### config.mk
export PLATFORM = ihp-sg13g2
export DESIGN_NAME = frame_loader_flat
export DESIGN_NICKNAME = d
export VERILOG_FILES = /design/src/rtl/frame_loader_if.sv /design/src/rtl/frame_loader.sv /design/src/flat_wrapper.sv
export SDC_FILE = /design/constraint.sdc
export NUM_CORES = 1
export LEC_CHECK = 0
export BUFFER_PORTS_ARGS = -buffer_cell sg13g2_buf_2
export CORE_ASPECT_RATIO = 2
export CORE_MARGIN = 20
export CORE_UTILIZATION = 45
export DETAILED_ROUTE_END_ITERATION = 8
export PLACE_DENSITY = 0.67
export SETUP_SLACK_MARGIN = 0.02
export SYNTH_ARGS = -nofsm -noshare
export SYNTH_HDL_FRONTEND = slang
export SYNTH_SLANG_ARGS = --single-unit
### constraint.sdc
create_clock -name clk -period 3.5 [get_ports clk]
set_input_delay 0.7 -clock clk [delete_from_list [all_inputs] [get_ports clk]]
set_output_delay 0.7 -clock clk [all_outputs]
set_load 0.05 [all_outputs]
### src/rtl/frame_loader_if.sv
// Row-stream input and published-frame output bundle for frame_loader.
// Handshake: a row beat transfers on a posedge where in_valid and in_ready are both 1;
// in_row/in_sof must be held stable while in_valid=1 and in_ready=0.
interface frame_loader_if #(
  parameter int Row_Limit = 10
);
  localparam int IdxW = (Row_Limit > 1) ? $clog2(Row_Limit) : 1;

  logic [Row_Limit-1:0]           in_row;
  logic                           in_valid;
  logic                           in_sof;
  logic                           in_ready;
  logic [Row_Limit*Row_Limit-1:0] InData;
  logic                           frame_valid;
  logic                           frame_err;
  logic [7:0]                     frame_cnt;
  logic                           fsm_state;
  logic [IdxW-1:0]                row_idx;

  modport master (
    output in_row, in_valid, in_sof,
    input  in_ready, InData, frame_valid, frame_err, frame_cnt, fsm_state, row_idx
  );

  modport slave (
    input  in_row, in_valid, in_sof,
    output in_ready, InData, frame_valid, frame_err, frame_cnt, fsm_state, row_idx
  );
endinterface

### src/rtl/frame_loader.sv
// Assembles Row_Limit image rows into a shadow frame and publishes the whole frame
// atomically on InData, then holds it for HoldCycles cycles before refilling.
module frame_loader #(
  parameter int Row_Limit  = 10,
  parameter int HoldCycles = 2
) (
  input logic          clk,
  input logic          rst,
  frame_loader_if.slave bus
);
  typedef enum logic {FILL = 1'b0, HOLD = 1'b1} state_t;

  localparam int IdxW   = (Row_Limit > 1) ? $clog2(Row_Limit) : 1;
  localparam int FrameW = Row_Limit * Row_Limit;

  state_t          state_q, state_d;
  logic [7:0]      hold_q, hold_d;
  logic [IdxW-1:0] row_idx_q, wr_idx;
  logic [FrameW-1:0] shadow_q, shadow_d, data_q;
  logic [7:0]      cnt_q;
  logic            err_q;
  logic            ready, accept, orphan, resync, wr_en, last;

  assign ready  = (state_q == FILL);
  assign accept = bus.in_valid && ready;

  // A sof beat always restarts at row 0; a non-sof beat with no frame in progress is dropped.
  always_comb begin
    wr_idx   = bus.in_sof ? '0 : row_idx_q;
    orphan   = accept && !bus.in_sof && (row_idx_q == '0);
    resync   = accept && bus.in_sof && (row_idx_q != '0);
    wr_en    = accept && !orphan;
    last     = wr_en && (wr_idx == IdxW'(Row_Limit - 1));
    shadow_d = shadow_q;
    if (wr_en) begin
      shadow_d[int'(wr_idx) * Row_Limit +: Row_Limit] = bus.in_row;
    end
  end

  always_ff @(posedge clk) begin
    if (rst) begin
      state_q <= FILL;
      hold_q  <= '0;
    end else begin
      state_q <= state_d;
      hold_q  <= hold_d;
    end
  end

  always_comb begin
    state_d = state_q;
    hold_d  = hold_q;
    case (state_q)
      FILL: begin
        if (last) begin
          state_d = HOLD;
          hold_d  = 8'(HoldCycles);
        end
      end
      HOLD: begin
        if (hold_q <= 8'd1) begin
          state_d = FILL;
          hold_d  = '0;
        end else begin
          hold_d = hold_q - 8'd1;
        end
      end
      default: begin
        state_d = FILL;
        hold_d  = '0;
      end
    endcase
  end

  // The final row is merged straight from shadow_d so InData updates in one step.
  always_ff @(posedge clk) begin
    if (rst) begin
      row_idx_q <= '0;
      shadow_q  <= '0;
      data_q    <= '0;
      cnt_q     <= '0;
      err_q     <= 1'b0;
    end else begin
      err_q <= orphan || resync;
      if (wr_en) begin
        shadow_q <= shadow_d;
      end
      if (last) begin
        row_idx_q <= '0;
        data_q    <= shadow_d;
        cnt_q     <= cnt_q + 8'd1;
      end else if (wr_en) begin
        row_idx_q <= wr_idx + 1'b1;
      end
    end
  end

  assign bus.in_ready    = ready;
  assign bus.InData      = data_q;
  assign bus.frame_valid = (state_q == HOLD);
  assign bus.frame_err   = err_q;
  assign bus.frame_cnt   = cnt_q;
  assign bus.fsm_state   = state_q;
  assign bus.row_idx     = row_idx_q;
endmodule

### src/flat_wrapper.sv
// flat-port wrapper written by rule: the top's interface ports become plain ports
module frame_loader_flat 
#(
  parameter int Row_Limit  = 10,
  parameter int HoldCycles = 2
)
  (clk, rst, bus_in_row, bus_in_valid, bus_in_sof, bus_in_ready, bus_InData, bus_frame_valid, bus_frame_err, bus_frame_cnt, bus_fsm_state, bus_row_idx);
  frame_loader_if #(.Row_Limit(Row_Limit)) bus_i ();
  input logic clk;
  input logic rst;
  input wire logic [$bits(bus_i.in_row)-1:0] bus_in_row;
  input wire logic [$bits(bus_i.in_valid)-1:0] bus_in_valid;
  input wire logic [$bits(bus_i.in_sof)-1:0] bus_in_sof;
  output wire logic [$bits(bus_i.in_ready)-1:0] bus_in_ready;
  output wire logic [$bits(bus_i.InData)-1:0] bus_InData;
  output wire logic [$bits(bus_i.frame_valid)-1:0] bus_frame_valid;
  output wire logic [$bits(bus_i.frame_err)-1:0] bus_frame_err;
  output wire logic [$bits(bus_i.frame_cnt)-1:0] bus_frame_cnt;
  output wire logic [$bits(bus_i.fsm_state)-1:0] bus_fsm_state;
  output wire logic [$bits(bus_i.row_idx)-1:0] bus_row_idx;
  assign bus_i.in_row = bus_in_row;
  assign bus_i.in_valid = bus_in_valid;
  assign bus_i.in_sof = bus_in_sof;
  assign bus_in_ready = bus_i.in_ready;
  assign bus_InData = bus_i.InData;
  assign bus_frame_valid = bus_i.frame_valid;
  assign bus_frame_err = bus_i.frame_err;
  assign bus_frame_cnt = bus_i.frame_cnt;
  assign bus_fsm_state = bus_i.fsm_state;
  assign bus_row_idx = bus_i.row_idx;
  frame_loader #(.Row_Limit(Row_Limit), .HoldCycles(HoldCycles)) u_core (.clk(clk), .rst(rst), .bus(bus_i));
endmodule
=== After elaboration in Yosys (flattened, before gate mapping) ===
Index checks and enable logic that the tools add are counted.

* Flip-flop bits (word level): 222
* Output and inout bits: 116
* Input bits: 14

* Reductions and logical operators: 13
* Magnitude comparators: 1
* Muxes and demuxes: 9
* Equal/unequal tests: 2
* Bitwise operators: 1
* Multipliers: 1
* Shift-type cells: 2
* Add/subtract/negate cells: 4

{| class="wikitable"
|+ Operators with widths
! operator !! number
|-
| bitwise mux 100 bit || 1
|-
| 2-to-1 mux 100 bit || 1
|-
| variable shift 10 x 33 -> 100 bit, first input constant || 1
|-
| indexed part select 10 x 33 -> 100 bit || 1
|-
| negation 32 -> 33 bit || 1
|-
| 2-to-1 mux 8 bit || 2
|-
| one-hot mux 8 bit (2 select lines) || 1
|-
| adder 8 x 1 -> 8 bit, second input constant || 1
|-
| <= comparator 8 x 1 -> 1 bit, second input constant || 1
|-
| subtractor 8 x 1 -> 8 bit, second input constant || 1
|-
| logical AND 1 bit || 7
|-
| multiplier 4 x 3 -> 7 bit, second input constant || 1
|-
| adder 4 x 1 -> 4 bit, second input constant || 1
|-
| == test 4 bit, second input constant || 1
|-
| zero test 4 bit || 1
|-
| 2-to-1 mux 4 bit || 1
|-
| nonzero test 4 bit || 1
|-
| zero test 1 bit || 2
|-
| 2-to-1 mux 1 bit || 2
|-
| != test 2 bit, second input constant || 1
|-
| one-hot mux 1 bit (2 select lines) || 1
|-
| OR reduction 2 bit || 1
|-
| logical OR 1 bit || 1
|-
| NOT 1 bit || 1
|}

=== Logic depth before layout (Yosys ltp) ===
Gate-level depths: netlist of run 1.

* Depth after elaboration: 9
* Mapped depth: 9
* Depth with buffers taken out: 5

=== Worst setup path before layout of run 1 ===
OpenSTA, ideal clock, no wires.

* Path kind: in2reg
* From: input port bus_in_valid
* To: register u_core.cnt_q[5] (netlist: u_core.bus.frame_cnt[5])
* Stages: 8
* Data arrival time: 1496 ps
* Data required time: 3379 ps
* Slack: 1883 ps
* Path through: nand2b_2 buf_8 nor4_2 buf_4 buf_8 nand4_1 xor2_1 nor2_2

* Longest elaborated chain between the ends: 6

{| class="wikitable"
|+ Ends and longest elaborated chain
! item !! line !! source
|-
| start, declared || flat_wrapper.sv:12 || <nowiki>input wire logic [$bits(bus_i.in_valid)-1:0] bus_in_valid;</nowiki>
|-
| logical AND 1 bit (*) || frame_loader.sv:25 || <nowiki>assign accept = bus.in_valid && ready;</nowiki>
|-
| logical AND 1 bit (2 in series) || frame_loader.sv:30 || <nowiki>orphan = accept && !bus.in_sof && (row_idx_q == '0);</nowiki>
|-
| zero test 1 bit || frame_loader.sv:32 || <nowiki>wr_en = accept && !orphan;</nowiki>
|-
| logical AND 1 bit (*) || frame_loader.sv:32 ||
|-
| logical AND 1 bit (*) || frame_loader.sv:33 || <nowiki>last = wr_en && (wr_idx == IdxW'(Row_Limit - 1));</nowiki>
|-
| end signal, assigned || frame_loader.sv:91 || <nowiki>cnt_q <= cnt_q + 8'd1;</nowiki>
|-
| end, declared || frame_loader.sv:20 || <nowiki>logic [7:0] cnt_q;</nowiki>
|}

Mark *: on every way between the ends. The rest lies on a longest branch, timed or not.
A chain may end at the register's enable or synchronous reset.

=== Final worst setup path of run 1 ===
* From: input port bus_in_sof
* To: register u_core.shadow_q[21]

* Longest elaborated chain between the ends: 6
* Elaborated cells on any way between the ends: 12
* Classes of those cells: add/sub (1); mul (1); shift (2); mux (3); reduce/logical (5)

{| class="wikitable"
|+ Ends and longest elaborated chain
! item !! line !! source
|-
| start, declared || flat_wrapper.sv:13 || <nowiki>input wire logic [$bits(bus_i.in_sof)-1:0] bus_in_sof;</nowiki>
|-
| 2-to-1 mux 4 bit / zero test 1 bit (equally long branches) || frame_loader.sv:29, frame_loader.sv:30 ||
|-
| multiplier 4 x 3 -> 7 bit / logical AND 1 bit (equally long branches) || frame_loader.sv:36, frame_loader.sv:30 ||
|-
| negation 32 -> 33 bit / logical AND 1 bit (equally long branches) || frame_loader.sv:36, frame_loader.sv:30 ||
|-
| indexed part select 10 x 33 -> 100 bit (tied with other cells) || frame_loader.sv:36 || <nowiki>shadow_d[int'(wr_idx) * Row_Limit +: Row_Limit] = bus.in_row;</nowiki>
|-
| bitwise mux 100 bit / logical AND 1 bit (equally long branches) || frame_loader.sv:36, frame_loader.sv:32 ||
|-
| 2-to-1 mux 100 bit || frame_loader.sv:35 || <nowiki>if (wr_en) begin</nowiki>
|-
| end signal, assigned || frame_loader.sv:86 || <nowiki>shadow_q <= shadow_d;</nowiki>
|-
| end, declared || frame_loader.sv:19 || <nowiki>logic [FrameW-1:0] shadow_q, shadow_d, data_q;</nowiki>
|}

Parallel ways exist; a longest one is shown, timed or not.

==> impl_metrics.json, run 1 <==
{
  "die_w_um": 181.8,
  "clkTransAtPathRegs_ns": 0.02,
  "grt_pass1_wl_um": 56970,
  "hpwl_um": 29890,
  "yosysTopAreaCellShare_pct": 57.36,
  "core_um2": 39610,
  "first_iter_violations": 398,
  "cts-resized-gates": 0,
  "drc_errors": 0,
  "yosysSeqAreaShare_pct": 57.36,
  "syn_area_um2": 18110,
  "period_share_pct": 58.78,
  "crit_start": "bus_in_sof",
  "cpMaxStageDelayCell": "nand3b_1",
  "critPathBufInv": 4,
  "fmax_mhz": 486.1,
  "yosysWarningCount": 1,
  "critical-path-top-delay-family": "simple AND/OR/NAND/NOR gates",
  "drv_slew": 0,
  "syn_area_per_cell_um2": 17.11,
  "ios": 130,
  "routed_wirelength_um": 37490,
  "max-cap-violations": 0,
  "grt_usage_pct": 8.496,
  "fin_ws_ns": 1.443,
  "rsz0062_at_grt": "no",
  "worstHoldPathType": "reg2reg",
  "cts_root_buffer": "buf_16",
  "hold_path_startpoint": "u_core.shadow_q[25]",
  "cp_max_fo": 8,
  "ant_nets": 0,
  "initial_core_util_pct": 45.71,
  "die_area_um2": 58850,
  "tap_cells": 0,
  "critPathMaxStageDelay_ns": 0.42,
  "die_y_um": 323.7,
  "cts_max_path_buffers": 3,
  "period_minus_slack_ns": 2.057,
  "synth_cell_types": 37,
  "yosysTopAreaCell": "dfrbpq_1",
  "cp-start-kind": "input port",
  "final_common_cell": "nand2_1",
  "p_leak_nw": 1210,
  "clock_skew_ns": 0.005730,
  "critPathArrivalTime_ns": 2.15,
  "cts_setup_buffers": 0,
  "drive_above_1_share_pct": 12.96,
  "n_antenna_cell": 0,
  "cp-end-kind": "flip-flop",
  "final_cell_mix": "nand2_1, dfrbpq_1, tiehi",
  "port-buffer-count": 129,
  "slew_headroom_pct": 68.72,
  "powerDensity_nw_per_um2": 252.2,
  "cts_inserted_buffers": 32,
  "vias": 8093,
  "max_slew.worst_pin.slew_ns": 0.7843,
  "cts_hold_buffers": 0,
  "grt_max_degree": 9,
  "first_pass_iters": 4,
  "antenna_found_initial": 0,
  "wire_per_inst_um": 26.25,
  "via_per_inst": 5.667,
  "rows": 74,
  "place.gp.congestion": 0.5090,
  "clock_latency_ns": 0.25,
  "cts.sinks": 212,
  "status": "complete, no violations",
  "crit_top_cell": "buf_1",
  "cp_cell_sequence": "buf_2 > buf_1 > buf_1 > buf_1 > nor3_2 > nand3b_1 > o21ai_1",
  "tns_ns": 0,
  "syn_to_final_growth_pct": 21.30,
  "grt_pass1_vias": 8070,
  "cp.required_ns": 3.60,
  "rr_startpoint": "u_core.bus.row_idx[1]",
  "place_ws_ns": 1.233,
  "fanout_violations": 0,
  "ys_ff_latch": 212,
  "setup_viol": 0,
  "synth_area_leaders": "dfrbpq_1, nand2_1, a21oi_1",
  "synthCells": 1058,
  "grt_remaining_overflow": 0,
  "ir_drop_uv": 8834,
  "htree_levels": 2,
  "nNetsFinal": 1442,
  "hold_viol_final": 0,
  "setup.worst_path.class": "in2reg",
  "cts_tree": "built"
}
[through the flow]
step / instance area [um^2] / hold WS [ns] / total power, mW / util (%) / instances
6_report: 21960 / 0.2794 / 5.540 / 55.45 / 1428
5_1_grt: 21960 / 0.2899 / 5.670 / 55.45 / 1428
4_1_cts: 21960 / 0.2828 / 5.559 / 55.45 / 1428
3_5_place_dp: 20460 / 0.2753 / 3.485 / 51.64 / 1394
3_3_place_gp: 20460 / 0.2722 / 3.484 / 51.64 / 1394
2_1_floorplan: 19640 / 0.2595 / 3.443 / - / 1269
[power by group]
part / internal [mW] / total (mW) / switching [mW]
combinational: 0.0405 / 0.166 / 0.125
sequential: 3.29 / 3.30 / 0.00299
clock: 1.37 / 2.08 / 0.702
[routing by layer]
layer	global-route usage, %	up-vias	wire, um
Metal5	0	-	22
Metal4	1.054	2	2221
Metal3	11.69	219	15150
Metal2	22.75	3629	20100
Metal1	-	4243	-
[state kept, by name (all words and copies together), names as in the netlist]
register,flops
u_core.bus.row_idx,4
u_core.bus.frame_cnt,8
u_core.hold_q,8
u_core.bus.frame_err,1
u_core.bus.frame_valid,1
u_core.bus.InData,100
u_core.shadow_q,90
[cell type report]
cell class	instances	area, um^2
inverter	14	76.20
tie	212	1539
clock inverter	1	10.89
sequential	212	10390
clock buffer	33	1497
timing repair buffer	216	1802
fill	2197	17650
multi-input combinational	740	6653
[logic make-up (layout without fill, tap and decap cells)]
group,count (synthesis),count (layout),share of synthesized area [%]
XOR/XNOR,10,10,0.8017
multiplexers,18,18,1.804
flip-flops,212,212,57.36
other,1,212,0.04009
buffers and inverters,105,264,5.852
AO/OA/AOI/OAI,256,256,13.52
AND/OR/NAND/NOR,456,456,20.62
[path summary, 6_finish.rpt]
kind | slack (ns) | cells past startpoint | to
max | 1.44 | 7 | u_core.shadow_q[21]
min | 0.28 | 2 | u_core.shadow_q[25]
max reg2reg | 1.49 | 8 | u_core.shadow_q[17]
min reg2reg | 0.28 | 2 | u_core.shadow_q[25]
[cell usage after synthesis (all sizes together)]
master and n:
nor2 59, nand3b 2, or4 2, nand3 25, xnor2 5, mux2 18, a221oi 7, buf 91
or2 3, and4 3, xor2 5, dfrbpq 212, nor3 24, or3 1, nand4 4, nor4 12
a21oi 141, tiehi 1, a21o 6, nor2b 21, and3 1, o21ai 87, inv 14, and2 29
nand2 257, a22oi 15, nand2b 13
[worst register-to-register path, stage by stage, from the launching register on]
cell and delay [ns]:
dfrbpq_1 0.20, buf_1 0.18, buf_1 0.17, buf_1 0.21
nor2b_2 0.23, a21oi_1 0.10, a22oi_1 0.36, nand2_1 0.26
o21ai_1 0.14
(Power assumes the default switching activity.)
==> run 2: changes to the inputs <==
--- a/config.mk
+++ b/config.mk
@@ -5,12 +5,13 @@
 export SDC_FILE = /design/constraint.sdc
 export NUM_CORES = 1
 export LEC_CHECK = 0
+export ABC_AREA = 1
 export BUFFER_PORTS_ARGS = -buffer_cell sg13g2_buf_2
 export CORE_ASPECT_RATIO = 2
 export CORE_MARGIN = 20
 export CORE_UTILIZATION = 45
 export DETAILED_ROUTE_END_ITERATION = 8
-export PLACE_DENSITY = 0.67
+export PLACE_DENSITY = 0.7
 export SETUP_SLACK_MARGIN = 0.02
 export SYNTH_ARGS = -nofsm -noshare
 export SYNTH_HDL_FRONTEND = slang
==> constraint.sdc (replaced) <==
create_clock -name clk -period 1.8 [get_ports clk]
set_input_delay 0.36 -clock clk [delete_from_list [all_inputs] [get_ports clk]]
set_output_delay 0.36 -clock clk [all_outputs]
set_load 0.05 [all_outputs]
==> impl_metrics.json, run 2 <==
{
  "status": "complete, no violations",
  "reg2regPathDepth": 14,
  "fill_cells": 2271,
  "hpwl_um": 33230,
  "rows": 75,
  "ys_ff_latch": 212,
  "synth_comb_area_leader": "simple AND/OR/NAND/NOR gates",
  "drv_slew": 0,
  "p_leak_nw": 1176,
  "clkPwrFrac_pct": 37.0,
  "slew_headroom_pct": 89.78,
  "initial_core_util_pct": 45.98,
  "die_w_um": 184.7,
  "place_ws_ns": -0.04789,
  "synth_most_common_cell": "nand2_1",
  "syn_to_final_growth_pct": 28.17,
  "cts.sinks": 212,
  "yosysSeqAreaShare_pct": 55.15,
  "max-cap-violations": 0,
  "period_share_pct": 92.51,
  "final_cell_mix": "nand2_1, tiehi, dfrbpq_1",
  "grt_remaining_overflow": 0,
  "cts_root_buffer": "buf_16",
  "tap_cells": 0,
  "yosysTopAreaCellShare_pct": 55.15,
  "routed_wirelength_um": 40890,
  "p_int_mw": 9.232,
  "syn_area_um2": 18830,
  "grt_max_degree": 9,
  "ys_top_cells_by_count": "nand2_1, dfrbpq_1, a21oi_1",
  "hold_path_startpoint": "u_core.hold_q[7]",
  "synthCells": 1204,
  "reg2reg_slack_ns": 0.13,
  "clock_skew_ns": 0.006952,
  "combPwrFrac_pct": 4.1,
  "die_area_um2": 60810,
  "synth_compound_area_share_pct": 8.939,
  "synthXorXnorAreaFrac_pct": 0.2312,
  "fanout_violations": 0,
  "place.gp.congestion": 0.5202,
  "grt_pass1_vias": 9117,
  "pwr-share-seq_pct": 58.8,
  "final_common_cell": "nand2_1",
  "p_sw_share_pct": 15.44,
  "hold_path_end": "u_core.hold_q[7]",
  "grt_pass1_wl_um": 62150,
  "p_total_mw": 10.92,
  "cts_max_path_buffers": 3,
  "crit_start": "u_core.bus.row_idx[2]",
  "grt_usage_pct": 8.959,
  "core_um2": 40960,
  "synth-simple-area-share_pct": 28.16,
  "port-buffer-count": 129,
  "period_minus_slack_ns": 1.665,
  "synth_mux_area_share_pct": 0.09635,
  "ir_drop_uv": 9541,
  "ant_nets": 0,
  "cp_max_fo": 8,
  "fin_ws_ns": 0.1348,
  "clkTransAtPathRegs_ns": 0.03,
  "powerDensity_nw_per_um2": 452.4,
  "yosysTopAreaCell": "dfrbpq_1",
  "drc_errors": 0,
  "n_antenna_cell": 0,
  "setup_viol": 0,
  "cp-end-kind": "flip-flop",
  "ios": 130,
  "antenna_found_initial": 0,
  "wire_per_inst_um": 24.30,
  "via_per_inst": 5.465,
  "cts_tree": "built",
  "hold_slack_ns": 0.2803,
  "setup.worst_path.class": "reg2reg",
  "rr_startpoint": "u_core.bus.row_idx[2]",
  "worstHoldPathType": "reg2reg",
  "rsz0062_at_grt": "no",
  "dp.cells": 1640,
  "nNetsFinal": 1697,
  "hold_viol_final": 0,
  "synth_area_leaders": "dfrbpq_1, nand2_1, a21oi_1",
  "clock_latency_ns": 0.25,
  "drive_above_1_share_pct": 17.88,
  "switching_power_mw": 1.686,
  "cp-start-kind": "flip-flop",
  "largest_reg_flops": 100,
  "first_pass_iters": 5,
  "first_iter_violations": 471,
  "final_cells": 1683,
  "max_slew.worst_pin.slew_ns": 0.2563,
  "cts_inserted_buffers": 32,
  "synth_ff_type": "dfrbpq_1",
  "cp.required_ns": 1.93,
  "holdPathStages": 2,
  "worstReg2RegEnd": "u_core.bus.InData[82]",
  "yosysWarningCount": 1,
  "htree_levels": 2,
  "syn_area_per_cell_um2": 15.64,
  "die_y_um": 329.3,
  "vias": 9198,
  "fmax_mhz": 600.5,
  "critPathArrivalTime_ns": 1.80,
  "synth_cell_types": 34
}
==> run 2: changes by cell type after synthesis, sizes merged, moves of 7 or more <==
cell	change
a21oi	-47
and2	-19
buf	-16
inv	+60
mux2	-17
nand2	+136
nand3	+52
nand4	+19
nor2	+34
nor3	+7
nor4	-9
o21ai	-14
==> run 2: how the worst max path moves through the flow <==
stage	depth (start not counted)	end	slack, ns
2_1_floorplan	15	u_core.bus.InData[74]	0.21
3_3_place_gp	14	u_core.bus.InData[33]	-0.04
3_5_place_dp	12	u_core.bus.InData[27]	-0.05
4_1_cts	11	u_core.bus.InData[47]	0.04
5_1_grt	14	u_core.bus.InData[12]	0.01
6_report	14	u_core.bus.InData[82]	0.13
==> run 2: critical path: stages (launching register included) <==
cell and delay, ns:
dfrbpq_2 0.21, nor2_2 0.11, nand2_2 0.11, o21ai_1 0.15, buf_2 0.12, nor3_2 0.04
nand2_2 0.09, buf_1 0.10, inv_2 0.03, nor2_1 0.11, buf_8 0.12, buf_8 0.09
buf_1 0.12, nand2_1 0.08, nand2_1 0.04
==> run 2: kinds of logic (layout without fill, tap and decap cells) <==
logic type | count (synthesis) | count (layout)
buffers and inverters | 149 | 417
AND/OR/NAND/NOR | 658 | 658
XOR/XNOR | 3 | 3
multiplexers | 1 | 1
other | 1 | 212
flip-flops | 212 | 212
AO/OA/AOI/OAI | 180 | 180
==> run 2: layout make-up <==
class | instances | area, um^2 | share of cell area (%)
clock buffers | 33 | 1497 | 6.202
tie cells | 212 | 1539 | 6.374
flip-flops and latches | 212 | 10390 | 43.05
repair buffers | 309 | 3141 | 13.01
inverters | 74 | 459.0 | 1.902
multi-input cells | 842 | 7100 | 29.41
clock inverters | 1 | 10.89 | 0.04510
==> run 2: through the flow <==
| step | setup TNS [ns] | cell area (um^2) | utilization, % |
|---|---|---|---|
| final | 0 | 24140 | 58.93 |
| after global routing | 0 | 24140 | 58.93 |
| after CTS | 0 | 23980 | 58.55 |
| after detailed placement | -0.2573 | 22480 | 54.87 |
| after global placement | -0.05167 | 22480 | 54.87 |
| after floorplan | 0 | 20360 | - |
==> run 2: repair_timing <==
item | 4_1_cts | 5_1_grt
endpoints found under the setup margin | 0 | 145
setup buffers | 0 | 9
hold buffers | 0 | 0
resized for setup | 0 | 21
==> run 2: power by group through the flow <==
stage,Clock (mW),Sequential [mW],Combinational (mW)
2_1_floorplan,0,6.48,0.266
3_3_place_gp,0,6.47,0.424
3_5_place_dp,0,6.47,0.428
4_1_cts,4.09,6.42,0.430
5_1_grt,4.25,6.42,0.500
6_report,4.04,6.42,0.452
==> run 2: per-layer routing <==
metal | routed length, um | global-route usage [%] | up-vias
Metal1 | - | - | 4824
Metal2 | 22360 | 24.27 | 4063
Metal3 | 15680 | 11.98 | 309
Metal4 | 2851 | 1.064 | 2
Metal5 | 1 | 0 | -
==> run 3: changes to the inputs <==
--- a/config.mk
+++ b/config.mk
@@ -5,7 +5,6 @@
 export SDC_FILE = /design/constraint.sdc
 export NUM_CORES = 1
 export LEC_CHECK = 0
-export ABC_AREA = 1
 export BUFFER_PORTS_ARGS = -buffer_cell sg13g2_buf_2
 export CORE_ASPECT_RATIO = 2
 export CORE_MARGIN = 20
==> impl_metrics.json, run 3 (synthesized netlist as in run 1, its figures left out) <==
{
  "status": "complete, no violations",
  "place.gp.congestion": 0.5139,
  "setup.worst_path.class": "reg2reg",
  "drv_slew": 0,
  "ios": 130,
  "powerDensity_nw_per_um2": 482.8,
  "vias": 8352,
  "cp_max_fo": 8,
  "grt_pass1_vias": 8366,
  "cp-end-kind": "flip-flop",
  "core_um2": 39610,
  "die_w_um": 181.8,
  "cts.sinks": 212,
  "initial_core_util_pct": 45.71,
  "grt_usage_pct": 8.778,
  "critical-path-top-delay-family": "simple AND/OR/NAND/NOR gates",
  "drc_errors": 0,
  "crit_start": "u_core.bus.frame_valid",
  "wire_per_inst_um": 26.12,
  "hpwl_um": 30890,
  "hold_path_startpoint": "u_core.hold_q[7]",
  "fill_cells": 2195,
  "clkTransAtPathRegs_ns": 0.02,
  "rsz0062_at_grt": "no",
  "ir_drop_uv": 13250,
  "die_y_um": 323.7,
  "cts_setup_buffers": 0,
  "crit_top_cell": "buf_1",
  "grt_max_degree": 9,
  "post-route-util_pct": 56.34,
  "fmax_mhz": 609.8,
  "critPathMaxStageDelay_ns": 0.29,
  "cts_max_path_buffers": 3,
  "max-cap-violations": 0,
  "cts_hold_buffers": 0,
  "syn_to_final_growth_pct": 23.24,
  "htree_levels": 2,
  "cts-resized-gates": 0,
  "cts_tree": "built",
  "grt_pass1_wl_um": 58690,
  "drive_above_1_share_pct": 13.72,
  "clock_skew_ns": 0.005552,
  "rows": 74,
  "die_area_um2": 58850,
  "final_common_cell": "nand2_1",
  "fanout_violations": 0,
  "cts_inserted_buffers": 32,
  "first_iter_violations": 572,
  "tap_cells": 0,
  "cp_cell_sequence": "nand2b_2 > buf_1 > nor2_1 > nand4_1 > buf_1 > o21ai_1",
  "n_antenna_cell": 0,
  "slew_headroom_pct": 84.17,
  "nNetsFinal": 1479,
  "cp-start-kind": "flip-flop",
  "critPathArrivalTime_ns": 1.75,
  "period_minus_slack_ns": 1.640,
  "grt_remaining_overflow": 0,
  "routed_wirelength_um": 38270,
  "rr_startpoint": "u_core.bus.frame_valid",
  "ant_nets": 0,
  "place_ws_ns": 0.1094,
  "cts_root_buffer": "buf_16",
  "cpMaxStageDelayCell": "nor2_1",
  "critPathBufInv": 2,
  "p_leak_nw": 1187,
  "p_total_mw": 10.77,
  "fin_ws_ns": 0.1601,
  "largest_reg_flops": 100,
  "max_slew.worst_pin.slew_ns": 0.3969,
  "cp.required_ns": 1.91,
  "hold_viol_final": 0,
  "tns_ns": 0,
  "final_cell_mix": "nand2_1, dfrbpq_1, tiehi",
  "port-buffer-count": 129,
  "antenna_found_initial": 0,
  "setup_viol": 0,
  "first_pass_iters": 4,
  "clock_latency_ns": 0.25,
  "period_share_pct": 91.11,
  "worstHoldPathType": "reg2reg",
  "via_per_inst": 5.701
}
run 3: changes by cell type in the layout (fill, tap and decap cells not counted), sizes merged, moves of 9 or more:
cell,delta
and2,+19
a21oi,+47
mux2,+17
nand3,-52
nand4,-19
buf,-56
nand2,-136
nor4,+9
nor2,-34
o21ai,+14
inv,-60
run 3: routing by layer:
layer	global-route usage, %	part of all wire, %	up-vias	wire length, um
Metal4	1.153	7.8	4	2988
Metal3	11.72	39	286	14890
Metal5	0	0.055	-	21
Metal1	-	-	4329	-
Metal2	23.91	53	3733	20360
run 3: final cells by class:
type / count / area, um^2 / area share, %
Sequential cell: 212 / 10390 / 46.54
Multi-Input combinational cell: 740 / 6653 / 29.82
Timing Repair Buffer: 253 / 2152 / 9.644
Tie cell: 212 / 1539 / 6.895
Clock buffer: 33 / 1497 / 6.708
Inverter: 14 / 76.20 / 0.3415
Clock inverter: 1 / 10.89 / 0.04879
run 3: worst paths after layout:
| check | depth (start not counted) | slack (ns) | endpoint |
|---|---|---|---|
| hold reg to reg | 1 | 0.28 | u_core.hold_q[7] |
| setup / recovery | 6 | 0.16 | u_core.shadow_q[15] |
| hold / removal | 1 | 0.28 | u_core.hold_q[7] |
| setup reg to reg | 6 | 0.16 | u_core.shadow_q[15] |
run 3: worst register-to-register path, delay by kind of cell, from the launching register on:
family	cells	stage delay, ns
flip-flops	1	0.22
AO/OA/AOI/OAI	1	0.14
buffers and inverters	2	0.36
AND/OR/NAND/NOR	3	0.78
run 3: power by group:
part | switching, mW | internal [mW]
Combinational | 0.248 | 0.0889
Sequential | 0.00547 | 6.41
Clock | 1.35 | 2.67
run 3: stage by stage:
step,cells,hold WS (ns),cell area [um^2]
floorplan,1269,0.2595,19640
global placement,1431,0.2714,20810
detailed placement,1431,0.2750,20810
CTS,1465,0.2818,22310
global route,1465,0.2963,22310
finish,1465,0.2790,22310
